===== config.mk =====
export PLATFORM = asap7
export DESIGN_NAME = usb_reg_frontend
export DESIGN_NICKNAME = d
export VERILOG_FILES = /design/src/rtl/usb_reg_frontend_pkg.sv /design/src/rtl/usb_strobe_edge.sv /design/src/rtl/usb_reg_frontend.sv
export SDC_FILE = /design/constraint.sdc
export NUM_CORES = 1
export LEC_CHECK = 0
export BUFFER_PORTS_ARGS = -buffer_cell BUFx4_ASAP7_75t_R
export CORE_ASPECT_RATIO = 1.2
export CORE_UTILIZATION = 30
export CORNER = TC
export DETAILED_ROUTE_END_ITERATION = 16
export PLACE_DENSITY = 0.59
export SYNTH_ARGS = -nofsm -noshare
export SYNTH_HDL_FRONTEND = slang
export SYNTH_SLANG_ARGS = --single-unit

===== constraint.sdc =====
# times in ps, capacitances in fF
create_clock -name usb_clk -period 383 [get_ports usb_clk]
set_clock_uncertainty 10 [all_clocks]
set_input_delay 114.9 -clock usb_clk [delete_from_list [all_inputs] [get_ports usb_clk]]
set_output_delay 114.9 -clock usb_clk [all_outputs]
set_load 1 [all_outputs]

===== src/rtl/usb_reg_frontend_pkg.sv =====
// rtl/usb_reg_frontend_pkg.sv - shared widths and strobe helper for the host bus front end
package usb_reg_frontend_pkg;

  localparam int USB_ADDR_WIDTH   = 21;
  localparam int USB_BYTECNT_SIZE = 7;
  localparam int USB_DATA_WIDTH   = 8;

  // A host strobe counts as newly asserted only while the chip is selected.
  function automatic logic strobe_fell(input logic s1_n, input logic s2_n, input logic cen_n_s1);
    return ~s1_n & s2_n & ~cen_n_s1;
  endfunction

endpackage


===== src/rtl/usb_strobe_edge.sv =====
// rtl/usb_strobe_edge.sv - input synchroniser stages and falling-edge detect for active-low strobes
module usb_strobe_edge
  import usb_reg_frontend_pkg::*;
(
  input  logic usb_clk,
  input  logic reset_n,
  input  logic cen_n,
  input  logic rd_n,
  input  logic wr_n,
  output logic cen_n_s1,
  output logic rd_n_s1,
  output logic wr_n_s1,
  output logic rd_fall,
  output logic wr_fall
);

  logic rd_n_s2;
  logic wr_n_s2;

  // S1/S2 stages; strobes reset to "already low" so a strobe held across reset never looks new.
  always_ff @(posedge usb_clk or negedge reset_n) begin
    if (!reset_n) begin
      cen_n_s1 <= 1'b1;
      rd_n_s1  <= 1'b0;
      wr_n_s1  <= 1'b0;
      rd_n_s2  <= 1'b0;
      wr_n_s2  <= 1'b0;
    end else begin
      cen_n_s1 <= cen_n;
      rd_n_s1  <= rd_n;
      wr_n_s1  <= wr_n;
      rd_n_s2  <= rd_n_s1;
      wr_n_s2  <= wr_n_s1;
    end
  end

  assign rd_fall = strobe_fell(rd_n_s1, rd_n_s2, cen_n_s1);
  assign wr_fall = strobe_fell(wr_n_s1, wr_n_s2, cen_n_s1);

endmodule


===== src/rtl/usb_reg_frontend.sv =====
// rtl/usb_reg_frontend.sv - host parallel bus to register strobe interface
module usb_reg_frontend
  import usb_reg_frontend_pkg::*;
#(
  parameter int pADDR_WIDTH   = USB_ADDR_WIDTH,
  parameter int pBYTECNT_SIZE = USB_BYTECNT_SIZE
) (
  input  logic                               usb_clk,
  input  logic                               reset_n,
  input  logic [pADDR_WIDTH-1:0]             usb_addr,
  input  logic [7:0]                         usb_din,
  output logic [7:0]                         usb_dout,
  output logic                               usb_isout,
  input  logic                               usb_cen_n,
  input  logic                               usb_rd_n,
  input  logic                               usb_wr_n,
  output logic [pADDR_WIDTH-pBYTECNT_SIZE-1:0] reg_address,
  output logic [pBYTECNT_SIZE-1:0]           reg_bytecnt,
  output logic [7:0]                         write_data,
  input  logic [7:0]                         read_data,
  output logic                               reg_read,
  output logic                               reg_write,
  output logic                               reg_addrvalid
);

  typedef enum logic [2:0] {
    IDLE     = 3'd0,
    WR_PULSE = 3'd1,
    RD_PULSE = 3'd2,
    RD_CAPT  = 3'd3,
    RD_HOLD  = 3'd4
  } state_t;

  state_t                   state;
  state_t                   state_nxt;
  logic [pADDR_WIDTH-1:0]   usb_addr_s1;
  logic [7:0]               usb_din_s1;
  logic                     cen_n_s1;
  logic                     rd_n_s1;
  logic                     wr_n_s1;
  logic                     rd_fall;
  logic                     wr_fall;

  usb_strobe_edge u_strobe_edge (
    .usb_clk  (usb_clk),
    .reset_n  (reset_n),
    .cen_n    (usb_cen_n),
    .rd_n     (usb_rd_n),
    .wr_n     (usb_wr_n),
    .cen_n_s1 (cen_n_s1),
    .rd_n_s1  (rd_n_s1),
    .wr_n_s1  (wr_n_s1),
    .rd_fall  (rd_fall),
    .wr_fall  (wr_fall)
  );

  // S1 copy of the host address and write data.
  always_ff @(posedge usb_clk or negedge reset_n) begin
    if (!reset_n) begin
      usb_addr_s1 <= '0;
      usb_din_s1  <= '0;
    end else begin
      usb_addr_s1 <= usb_addr;
      usb_din_s1  <= usb_din;
    end
  end

  // State register.
  always_ff @(posedge usb_clk or negedge reset_n) begin
    if (!reset_n) state <= IDLE;
    else          state <= state_nxt;
  end

  // Next state and strobe/enable decode; one strobe per host access, deselect aborts.
  always_comb begin
    state_nxt = state;
    reg_write = 1'b0;
    reg_read  = 1'b0;
    usb_isout = 1'b0;
    case (state)
      IDLE: begin
        if (!(~rd_n_s1 && ~wr_n_s1)) begin
          if (wr_fall)      state_nxt = WR_PULSE;
          else if (rd_fall) state_nxt = RD_PULSE;
        end
      end
      WR_PULSE: begin
        reg_write = 1'b1;
        state_nxt = IDLE;
      end
      RD_PULSE: begin
        reg_read  = 1'b1;
        usb_isout = 1'b1;
        state_nxt = RD_CAPT;
      end
      RD_CAPT: begin
        usb_isout = 1'b1;
        state_nxt = RD_HOLD;
      end
      RD_HOLD: begin
        usb_isout = 1'b1;
        if (rd_n_s1) state_nxt = IDLE;
      end
      default: state_nxt = IDLE;
    endcase
    if (state != IDLE && cen_n_s1) state_nxt = IDLE;
  end

  // Address/data track S1 while idle and freeze for the duration of an access.
  always_ff @(posedge usb_clk or negedge reset_n) begin
    if (!reset_n) begin
      reg_address <= '0;
      reg_bytecnt <= '0;
      write_data  <= '0;
    end else if (state == IDLE) begin
      reg_address <= usb_addr_s1[pADDR_WIDTH-1:pBYTECNT_SIZE];
      reg_bytecnt <= usb_addr_s1[pBYTECNT_SIZE-1:0];
      write_data  <= usb_din_s1;
    end
  end

  // Read byte captured one cycle after the read pulse; address-valid follows chip select.
  always_ff @(posedge usb_clk or negedge reset_n) begin
    if (!reset_n) begin
      usb_dout      <= '0;
      reg_addrvalid <= 1'b0;
    end else begin
      reg_addrvalid <= ~cen_n_s1;
      if (state == RD_CAPT) usb_dout <= read_data;
    end
  end

endmodule


==> results of run 1 <==
synth_stat cells:
master       instances  area share
AO21x1               2      0.0044
AND4x1               3      0.0076
BUFx2                3      0.0055
OR4x1                8       0.020
INVx1               45       0.049
AND3x1               5       0.011
DFFASRHQNx1         75        0.71
AO21x2               1      0.0025
BUFx6f               5       0.018
TIEHIx1              1      0.0011
BUFx8                2      0.0087
OA21x2              38       0.097
NAND2x1             29       0.063
AND4x2               1      0.0029
cells by family (layout without fill, tap and decap cells):
group	after synthesis	after routing	synth area share
flip-flops	75	75	0.709
buffers and inverters	55	149	0.0814
AND/OR/NAND/NOR	46	46	0.105
AO/OA/AOI/OAI	41	41	0.104
other	1	75	0.00109
state kept, by name (all words and copies together) (netlist names), 3 cells and up:
name / cells
usb_addr_s1: 21
reg_address: 14
write_data: 8
usb_din_s1: 8
usb_dout: 8
state: 3
reg_bytecnt: 7
metrics by stage:
step | util | std cells | instance area, sq um | hold WS (ps) | power [mW]
CTS | 0.426 | 478 | 55.4 | 44.6 | 0.511
finish | 0.426 | 478 | 55.4 | 44.3 | 0.505
global placement | 0.412 | 462 | 53.6 | 47.7 | 0.354
global route | 0.426 | 478 | 55.4 | 41.2 | 0.526
floorplan | - | 292 | 43.3 | 42.1 | 0.301
detailed placement | 0.412 | 462 | 53.6 | 47.4 | 0.355
power breakdown:
| part | internal (mW) | switching [mW] |
|---|---|---|
| combinational | 0.0681 | 0.0507 |
| sequential | 0.220 | 0.00897 |
| clock | 0.0783 | 0.0783 |
final timing paths:
path	depth (start not counted)	slack (ps)	endpoint	from
setup / recovery	4	29	usb_isout	state[2]
hold / removal	1	44	u_strobe_edge.wr_n_s2	u_strobe_edge.wr_n_s1
min in group asynchronous	1	65	usb_addr_s1[19]	reset_n
max in group asynchronous	2	208	usb_dout[6]	reset_n
hold reg to reg	1	44	u_strobe_edge.wr_n_s2	u_strobe_edge.wr_n_s1
setup reg to reg	4	105	write_data[4]	state[1]
routing by layer:
| metal | up-vias | global-route usage |
|---|---|---|
| M1 | 922 | - |
| M2 | 1323 | 0.0995 |
| M3 | 115 | 0.0903 |
| M4 | 49 | 0.0271 |
| M5 | 0 | 0.0259 |
| M6 | 0 | 0 |
| M7 | - | 0 |
layout make-up:
| class | count | area [sq um] | share of cell area |
|---|---|---|---|
| Sequential cell | 75 | 28.4 | 0.513 |
| Timing Repair Buffer | 88 | 8.89 | 0.160 |
| Multi-Input combinational cell | 87 | 8.37 | 0.151 |
| Tie cell | 75 | 3.28 | 0.0592 |
| Tap cell | 92 | 2.68 | 0.0484 |
| Inverter | 45 | 1.97 | 0.0355 |
| Clock buffer | 13 | 1.57 | 0.0284 |
| Clock inverter | 3 | 0.219 | 0.00395 |
==> metrics.csv, run 1 <==
stage,metric,value,unit
run_status,status,"complete, no violations",
clock_tree,htreeDepth,3,
finish,most-common-layout-cells,"91 x BUFx4, 75 x DFFASRHQNx1, 75 x TIEHIx1, 45 x INVx1, 38 x OA21x2",
synthesis,ys_seq_area_frac,0.709,
worst_setup_path,critPathBufInv,2,
timing,max_freq,2820,MHz
floorplanning,fp.coreArea,130,sq um
global_routing,grt_overflow,0,
floorplanning,die_h,14.7,um
worst_setup_path,crit_type,reg -> out,
worst_setup_path,slowest_stage,DFFASRHQNx1,
clock_tree,clk_pin_slew,22,ps
floorplanning,io_pins,83,
timing,fin_setup_tns,0,ps
floorplanning,die_w,12.6,um
run,drv_cap,0,
drt,drt_iter0_drc,16,
synthesis,ys_types,14,
worst_setup_path,path_max_fanout,7,
drt,detail_route.wl_per_cell,1.41,um
clock_tree,tritoncts,done,
clock_tree,ctsHoldBuffers,0,
timing,hold_viol,0,
timing,slew_violations,0,
finish,nets,423,
clock_tree,clock_latency,63,ps
synthesis,netlist_area,40.1,sq um
drt,postRouteAntennaNets,0,
power_and_ir_drop,peakVddDrop,2.86,mV
drt,m4_length,65,um
drt,via_count,2409,
clock_tree,cts_root_buf,BUFx4,
placement,dp_slack,97.2,ps
drt,route.m3.wl,310,um
finish,layout_commonest_cell,BUFx4,
worst_setup_path,path_cells,INVx1 -> AND3x1 -> AO21x1 -> BUFx4,
timing,worst_slack,28.7,ps
clock_tree,clockBufferDepth,2,
worst_setup_path,arrival,229,ps
worst_setup_path,critPathTopFamily,flip-flops,
global_routing,grt_usage,0.0489,
min_path,min_path_type,reg -> reg,
global_routing,grt_max_degree,66,
synthesis,ys_ff_latch,75,
timing,max-slew-margin-rel,0.505,
timing,finalCritPeriodShare,0.925,
drt,drc,0,
global_routing,grt_pass1_vias,2426,
floorplanning,initial_core_util,0.308,
floorplanning,rows,46,
global_routing,grt_first_pass_wirelength,1150,um
clock_tree,cts_sinks,75,
synthesis,syn_inst,218,
finish,drive_gt1_frac,0.373,
timing,rsz0062_at_grt,no,
timing,tightestPinTransition,158,ps
synthesis,ys.warnings.count,1,
drt,highest_layer,M5,
worst_setup_path,worstPathRequired,258,ps
drt,post_drt_via_cell_ratio,5.04,
timing,setup_viol,0,
floorplanning,dieArea,184,sq um
timing,fin_crit,354,ps
power_and_ir_drop,power.density,9110,nW/um^2
worst_setup_path,max_stage_delay,80,ps
worst_setup_path,start_kind,register,
power_and_ir_drop,p_leak,35.1,nW
finish,syn2layout_area_growth,38.2,%
drt,wl_m2,258,um
clock_tree,cts_buffers,9,
placement,io_buffer_count,82,
clock_tree,postCtsResizedCells,0,
placement,dp_hpwl,488,um
drt,firstDrtPassIters,4,
synthesis,syn_area_per_cell,0.184,sq um
finish,fillCellCount,664,
drt,wirelength,674,um
finish,antennaDiodeCount,0,
clock_tree,post-cts-setup-buffers,0,
worst_setup_path,end_kind,primary output,
placement,finalWeightedCongestion,0.501,
(Power assumes the default switching activity.)
==> run 2: changes to the inputs <==
Settings changed: RECOVER_POWER set to 50, SKIP_CTS_REPAIR_TIMING set to 1.
==> run 2 against run 1 <==
Die area unchanged. Register-to-register slack about the same. Combinational power about the same. Critical path depth unchanged. Clock power about the same. Sequential share of layout area about the same. Cell count unchanged. First-iteration DRC count unchanged. Cell area about the same. Sequential cell count unchanged. Non-clock buffer count unchanged. Via count unchanged. Largest power group unchanged.
==> metrics.csv, run 2 (synthesized netlist as in run 1, its figures left out) <==
stage,metric,value,unit,change
clock_tree,clockBufferDepth,2,,unchanged
finish,top_register,usb_addr_s1,,
power_and_ir_drop,p_switching,0.138,mW,about the same
timing,worst_slack,28.7,ps,unchanged
clock_tree,clk_pin_slew,22,ps,about the same
drt,wirelength,674,um,unchanged
timing,tightestPinTransition,284,ps,+125 ps
timing,setup_viol,0,,unchanged
global_routing,grt_overflow,0,,unchanged
worst_setup_path,start_kind,register,,
clock_tree,htreeDepth,3,,unchanged
worst_setup_path,slowest_stage,DFFASRHQNx1,,
global_routing,grt_max_degree,66,,unchanged
placement,dp_hpwl,488,um,unchanged
power_and_ir_drop,seqPwrFrac,0.455,,about the same
global_routing,grt_usage,0.0489,,unchanged
run,drv_cap,0,,unchanged
worst_setup_path,max_stage_delay,80,ps,about the same
timing,max_freq,2820,MHz,unchanged
worst_setup_path,crit_type,reg -> out,,
placement,finalWeightedCongestion,0.501,,unchanged
worst_setup_path,path_max_fanout,7,,unchanged
finish,reg_top3,"usb_addr_s1 x21, reg_address x14",,
timing,hold_viol,0,,unchanged
timing,rsz0062_at_grt,no,,
global_routing,grt_pass1_vias,2426,,unchanged
clock_tree,cts_sinks,75,,unchanged
floorplanning,io_pins,83,,unchanged
worst_setup_path,critPathTopFamily,flip-flops,,
power_and_ir_drop,p_int,0.367,mW,about the same
floorplanning,die_h,14.7,um,unchanged
power_and_ir_drop,peakVddDrop,2.86,mV,about the same
floorplanning,fp.coreArea,130,sq um,unchanged
drt,postRouteAntennaNets,0,,unchanged
finish,drive_gt1_frac,0.373,,unchanged
drt,post_drt_via_cell_ratio,5.04,,unchanged
power_and_ir_drop,power.density,9110,nW/um^2,about the same
worst_setup_path,arrival,229,ps,about the same
finish,largest_register_ffs,21,,unchanged
timing,slew_violations,0,,unchanged
run_status,status,"complete, no violations",,
placement,io_buffer_count,82,,unchanged
finish,most-common-layout-cells,"90 x BUFx4, 75 x DFFASRHQNx1, 75 x TIEHIx1, 45 x INVx1, 38 x OA21x2",,
finish,nets,423,,unchanged
drt,drt_iter0_drc,16,,unchanged
placement,dp_slack,97.2,ps,unchanged
finish,post-route-util,0.426,,about the same
drt,via_count,2409,,unchanged
clock_tree,clock_latency,63,ps,about the same
timing,fin_setup_tns,0,ps,unchanged
timing,max-slew-margin-rel,0.114,,-0.391
drt,firstDrtPassIters,4,,unchanged
power_and_ir_drop,sw_frac_of_total,0.273,,about the same
worst_setup_path,r2r_slack,105,ps,about the same
floorplanning,initial_core_util,0.308,,unchanged
drt,drc,0,,unchanged
worst_setup_path,end_kind,primary output,,
worst_setup_path,path_cells,INVx1 -> AND3x1 -> AO21x1 -> BUFx4,,
timing,finalCritPeriodShare,0.925,,unchanged
min_path,min_path_type,reg -> reg,,
worst_setup_path,critPathBufInv,2,,unchanged
power_and_ir_drop,p_leak,35.0,nW,-0.15%
global_routing,grt_first_pass_wirelength,1150,um,unchanged
timing,fin_crit,354,ps,unchanged
clock_tree,cts_root_buf,BUFx4,,
power_and_ir_drop,comb_power_share,0.235,,about the same
clock_tree,cts_buffers,9,,unchanged
worst_setup_path,worstPathRequired,258,ps,about the same
floorplanning,rows,46,,unchanged
finish,antennaDiodeCount,0,,unchanged
finish,syn2layout_area_growth,38.1,%,about the same
drt,detail_route.wl_per_cell,1.41,um,unchanged
finish,layout_commonest_cell,BUFx4,,
floorplanning,die_w,12.6,um,unchanged
floorplanning,dieArea,184,sq um,unchanged
power_and_ir_drop,p_clk_frac,0.310,,about the same
clock_tree,tritoncts,done,,
## run 2: worst paths after layout
path | from | to | depth (start not counted)
max reg2reg | state[1] | write_data[4] | 4
max | state[2] | usb_isout | 4
min reg2reg | u_strobe_edge.wr_n_s1 | u_strobe_edge.wr_n_s2 | 1
max in group asynchronous | reset_n | usb_dout[6] | 2
min in group asynchronous | reset_n | usb_addr_s1[19] | 1
min | u_strobe_edge.wr_n_s1 | u_strobe_edge.wr_n_s2 | 1
## run 2: per-layer routing
layer	GRT usage	wire length (um)	up-vias	share of wire
M1	-	-	922	-
M2	0.0995	259	1323	0.38
M3	0.0903	310	115	0.46
M4	0.0271	65	49	0.096
M5	0.0259	39	0	0.058
M6	0	0	0	0
M7	0	0	-	0
## run 2: layout make-up
class                   count  area, sq um
clock inverters             3        0.219
fillers                   663         74.7
flip-flops and latches     75         28.4
tie cells                  75         3.28
clock buffers              13         1.57
multi-input cells          87         8.37
inverters                  45         1.97
repair buffers             88         8.86
well taps                  92         2.68
## run 2: metrics by stage
stage / instance area (sq um) / total power [mW] / cells / hold WS [ps]
after floorplan: 43.3 / 0.301 / 292 / 42.1
after global placement: 53.6 / 0.354 / 462 / 47.7
after detailed placement: 53.6 / 0.355 / 462 / 47.4
after CTS: 55.4 / 0.511 / 478 / 44.6
after global routing: 55.4 / 0.526 / 478 / 41.2
final: 55.4 / 0.505 / 478 / 44.3
## run 2: power groups by stage
stage	logic (mW)	registers (mW)	clock network, mW
floorplan	0.0669	0.234	0
global placement	0.119	0.235	0
detailed placement	0.120	0.235	0
CTS	0.121	0.230	0.161
global route	0.127	0.231	0.168
finish	0.119	0.230	0.157
==> run 3: changes to the inputs <==
Settings changed: ABC_AREA set to 0, CORE_UTILIZATION 30 to 34, GPL_ROUTABILITY_DRIVEN set to 1, PLACE_DENSITY 0.59 to 0.64.
==> run 3 against run 2 <==
Sequential power is essentially flat. Sequential share of layout area is 0.11 points lower. Wire length down 0.45%. Critical path depth unchanged. Clock power up 17%. Sequential cell count unchanged. Worst setup slack worse by 14 ps. First-iteration DRC count up 25%. Via count grew 0.33%. Worst hold slack worse by 0.97 ps. Core utilization up 5.8 points. Power up 5.6%. Critical endpoint unchanged. Largest cell class unchanged.
==> metrics.csv, run 3 (synthesized netlist as in run 1, its figures left out) <==
stage,metric,value,unit,change
clock_tree,clk_pin_slew,22,ps,about the same
timing,max_freq,2710,MHz,-3.8%
power_and_ir_drop,p_clk_frac,0.346,,+0.036
floorplanning,dieArea,166,sq um,-10%
run_status,status,"complete, no violations",,
min_path,min_path_type,reg -> reg,,
finish,nets,421,,-0.47%
finish,post-route-util,0.484,,+0.0581
timing,worst_slack,14.7,ps,-14.0 ps
worst_setup_path,arrival,243,ps,+14 ps
timing,max-slew-margin-rel,0.204,,+0.0901
finish,largest_register_ffs,21,,unchanged
worst_setup_path,r2r-end,write_data[2],,
global_routing,grt_first_pass_wirelength,1110,um,-3.7%
placement,dp_hpwl,478,um,-2.0%
drt,drc,0,,unchanged
finish,reg_top3,"usb_addr_s1 x21, reg_address x14",,
worst_setup_path,end_kind,primary output,,
timing,fin_setup_tns,0,ps,unchanged
timing,slew_violations,0,,unchanged
worst_setup_path,path_max_fanout,10,,+3
power_and_ir_drop,finalPower,0.533,mW,+5.6%
power_and_ir_drop,p_leak,35.6,nW,+1.6%
min_path,hold_start,u_strobe_edge.wr_n_s1,,
min_path,hold_depth,1,,unchanged
clock_tree,htreeDepth,3,,unchanged
drt,post_drt_via_cell_ratio,5.14,,+2.0%
placement,finalWeightedCongestion,0.514,,+2.7%
power_and_ir_drop,p_switching,0.138,mW,+0.38%
floorplanning,die_w,11.9,um,-5.1%
clock_tree,clock_latency,62,ps,about the same
finish,top_register,usb_addr_s1,,
worst_setup_path,start_kind,register,,
timing,hold_viol,0,,unchanged
finish,layout_commonest_cell,BUFx4,,
placement,dp_slack,66.0,ps,-31.2 ps
finish,antennaDiodeCount,0,,unchanged
drt,detail_route.wl_per_cell,1.43,um,+1.2%
clock_tree,cts_buffers,9,,unchanged
drt,wirelength,671,um,-0.45%
finish,drive_gt1_frac,0.372,,-0.000661
drt,firstDrtPassIters,2,,-2
clock_tree,cts_sinks,75,,unchanged
worst_setup_path,r2r_slack,89,ps,-16 ps
floorplanning,rows,43,,-6.5%
floorplanning,die_h,13.9,um,-5.2%
power_and_ir_drop,power.density,9610,nW/um^2,+5.4%
timing,tightestPinTransition,255,ps,-28.8 ps
power_and_ir_drop,peakVddDrop,3.23,mV,+13%
timing,setup_viol,0,,unchanged
global_routing,grt_usage,0.0539,,+0.00495
worst_setup_path,rr_startpoint,state[0],,
worst_setup_path,rr_worst_depth,4,,unchanged
worst_setup_path,crit_type,reg -> out,,
min_path,holdPathEnd,u_strobe_edge.wr_n_s2,,
timing,fin_crit,368,ps,+14.0 ps
timing,finalCritPeriodShare,0.962,,+0.0366
drt,via_count,2417,,+0.33%
run,drv_cap,0,,unchanged
placement,io_buffer_count,82,,unchanged
timing,hold_slack,43.3,ps,-0.970 ps
clock_tree,tritoncts,done,,
clock_tree,cts_root_buf,BUFx4,,
global_routing,grt_overflow,0,,unchanged
floorplanning,initial_core_util,0.350,,+0.0413
floorplanning,fp.coreArea,115,sq um,-12%
global_routing,grt_max_degree,61,,-7.6%
finish,most-common-layout-cells,"89 x BUFx4, 75 x DFFASRHQNx1, 75 x TIEHIx1, 44 x INVx1, 38 x OA21x2",,
clock_tree,clockBufferDepth,2,,unchanged
floorplanning,io_pins,83,,unchanged
global_routing,grt_pass1_vias,2352,,-3.1%
finish,syn2layout_area_growth,38.4,%,
power_and_ir_drop,p_int,0.395,mW,+7.6%
worst_setup_path,worstPathRequired,258,ps,about the same
power_and_ir_drop,comb_power_share,0.223,,-0.012
drt,postRouteAntennaNets,0,,unchanged
drt,drt_iter0_drc,20,,+4
timing,rsz0062_at_grt,no,,
power_and_ir_drop,sw_frac_of_total,0.260,,-0.0136
power_and_ir_drop,seqPwrFrac,0.431,,-0.024
[run 3: stage by stage]
| step | instance area [sq um] | cells |
|---|---|---|
| floorplan | 43.3 | 292 |
| global placement | 53.2 | 452 |
| detailed placement | 53.2 | 452 |
| CTS | 55.4 | 468 |
| global route | 55.5 | 470 |
| finish | 55.5 | 470 |
[run 3: layer usage]
metal,track usage,share of wire,wire length [um],up-vias
M3,0.0933,0.45,304,154
M4,0.0374,0.14,93,54
M7,0,0,0,-
M6,0,0,0,0
M2,0.107,0.34,225,1291
M1,-,-,-,918
M5,0.0329,0.072,48,0
[run 3: worst max path at each step]
stage          slack (ps)         to     start
6_report               15  usb_isout  state[2]
2_1_floorplan          99  usb_isout  state[2]
5_1_grt                 2  usb_isout  state[2]
4_1_cts                -5  usb_isout  state[2]
3_3_place_gp           71  usb_isout  state[2]
3_5_place_dp           66  usb_isout  state[2]
[run 3: area by class of cell]
type | instances | area, sq um
fillers | 590 | 59.2
flip-flops and latches | 75 | 28.4
repair buffers | 86 | 8.75
multi-input cells | 87 | 8.37
tie cells | 75 | 3.28
well taps | 86 | 2.51
clock buffers | 15 | 2.11
inverters | 45 | 1.98
clock inverters | 1 | 0.0729
[run 3: worst max-delay path, cell delays in order, from the launching register on]
cell and delay, ps:
DFFASRHQNx1 83, INVx2 32, AND3x1 30, AO21x1 18, BUFx4f 18
[run 3: power by group through the flow]
stage / logic (mW) / clock network (mW) / registers [mW]
2_1_floorplan: 0.0669 / 0 / 0.234
3_3_place_gp: 0.118 / 0 / 0.235
3_5_place_dp: 0.119 / 0 / 0.236
4_1_cts: 0.120 / 0.188 / 0.230
5_1_grt: 0.126 / 0.195 / 0.231
6_report: 0.119 / 0.184 / 0.230
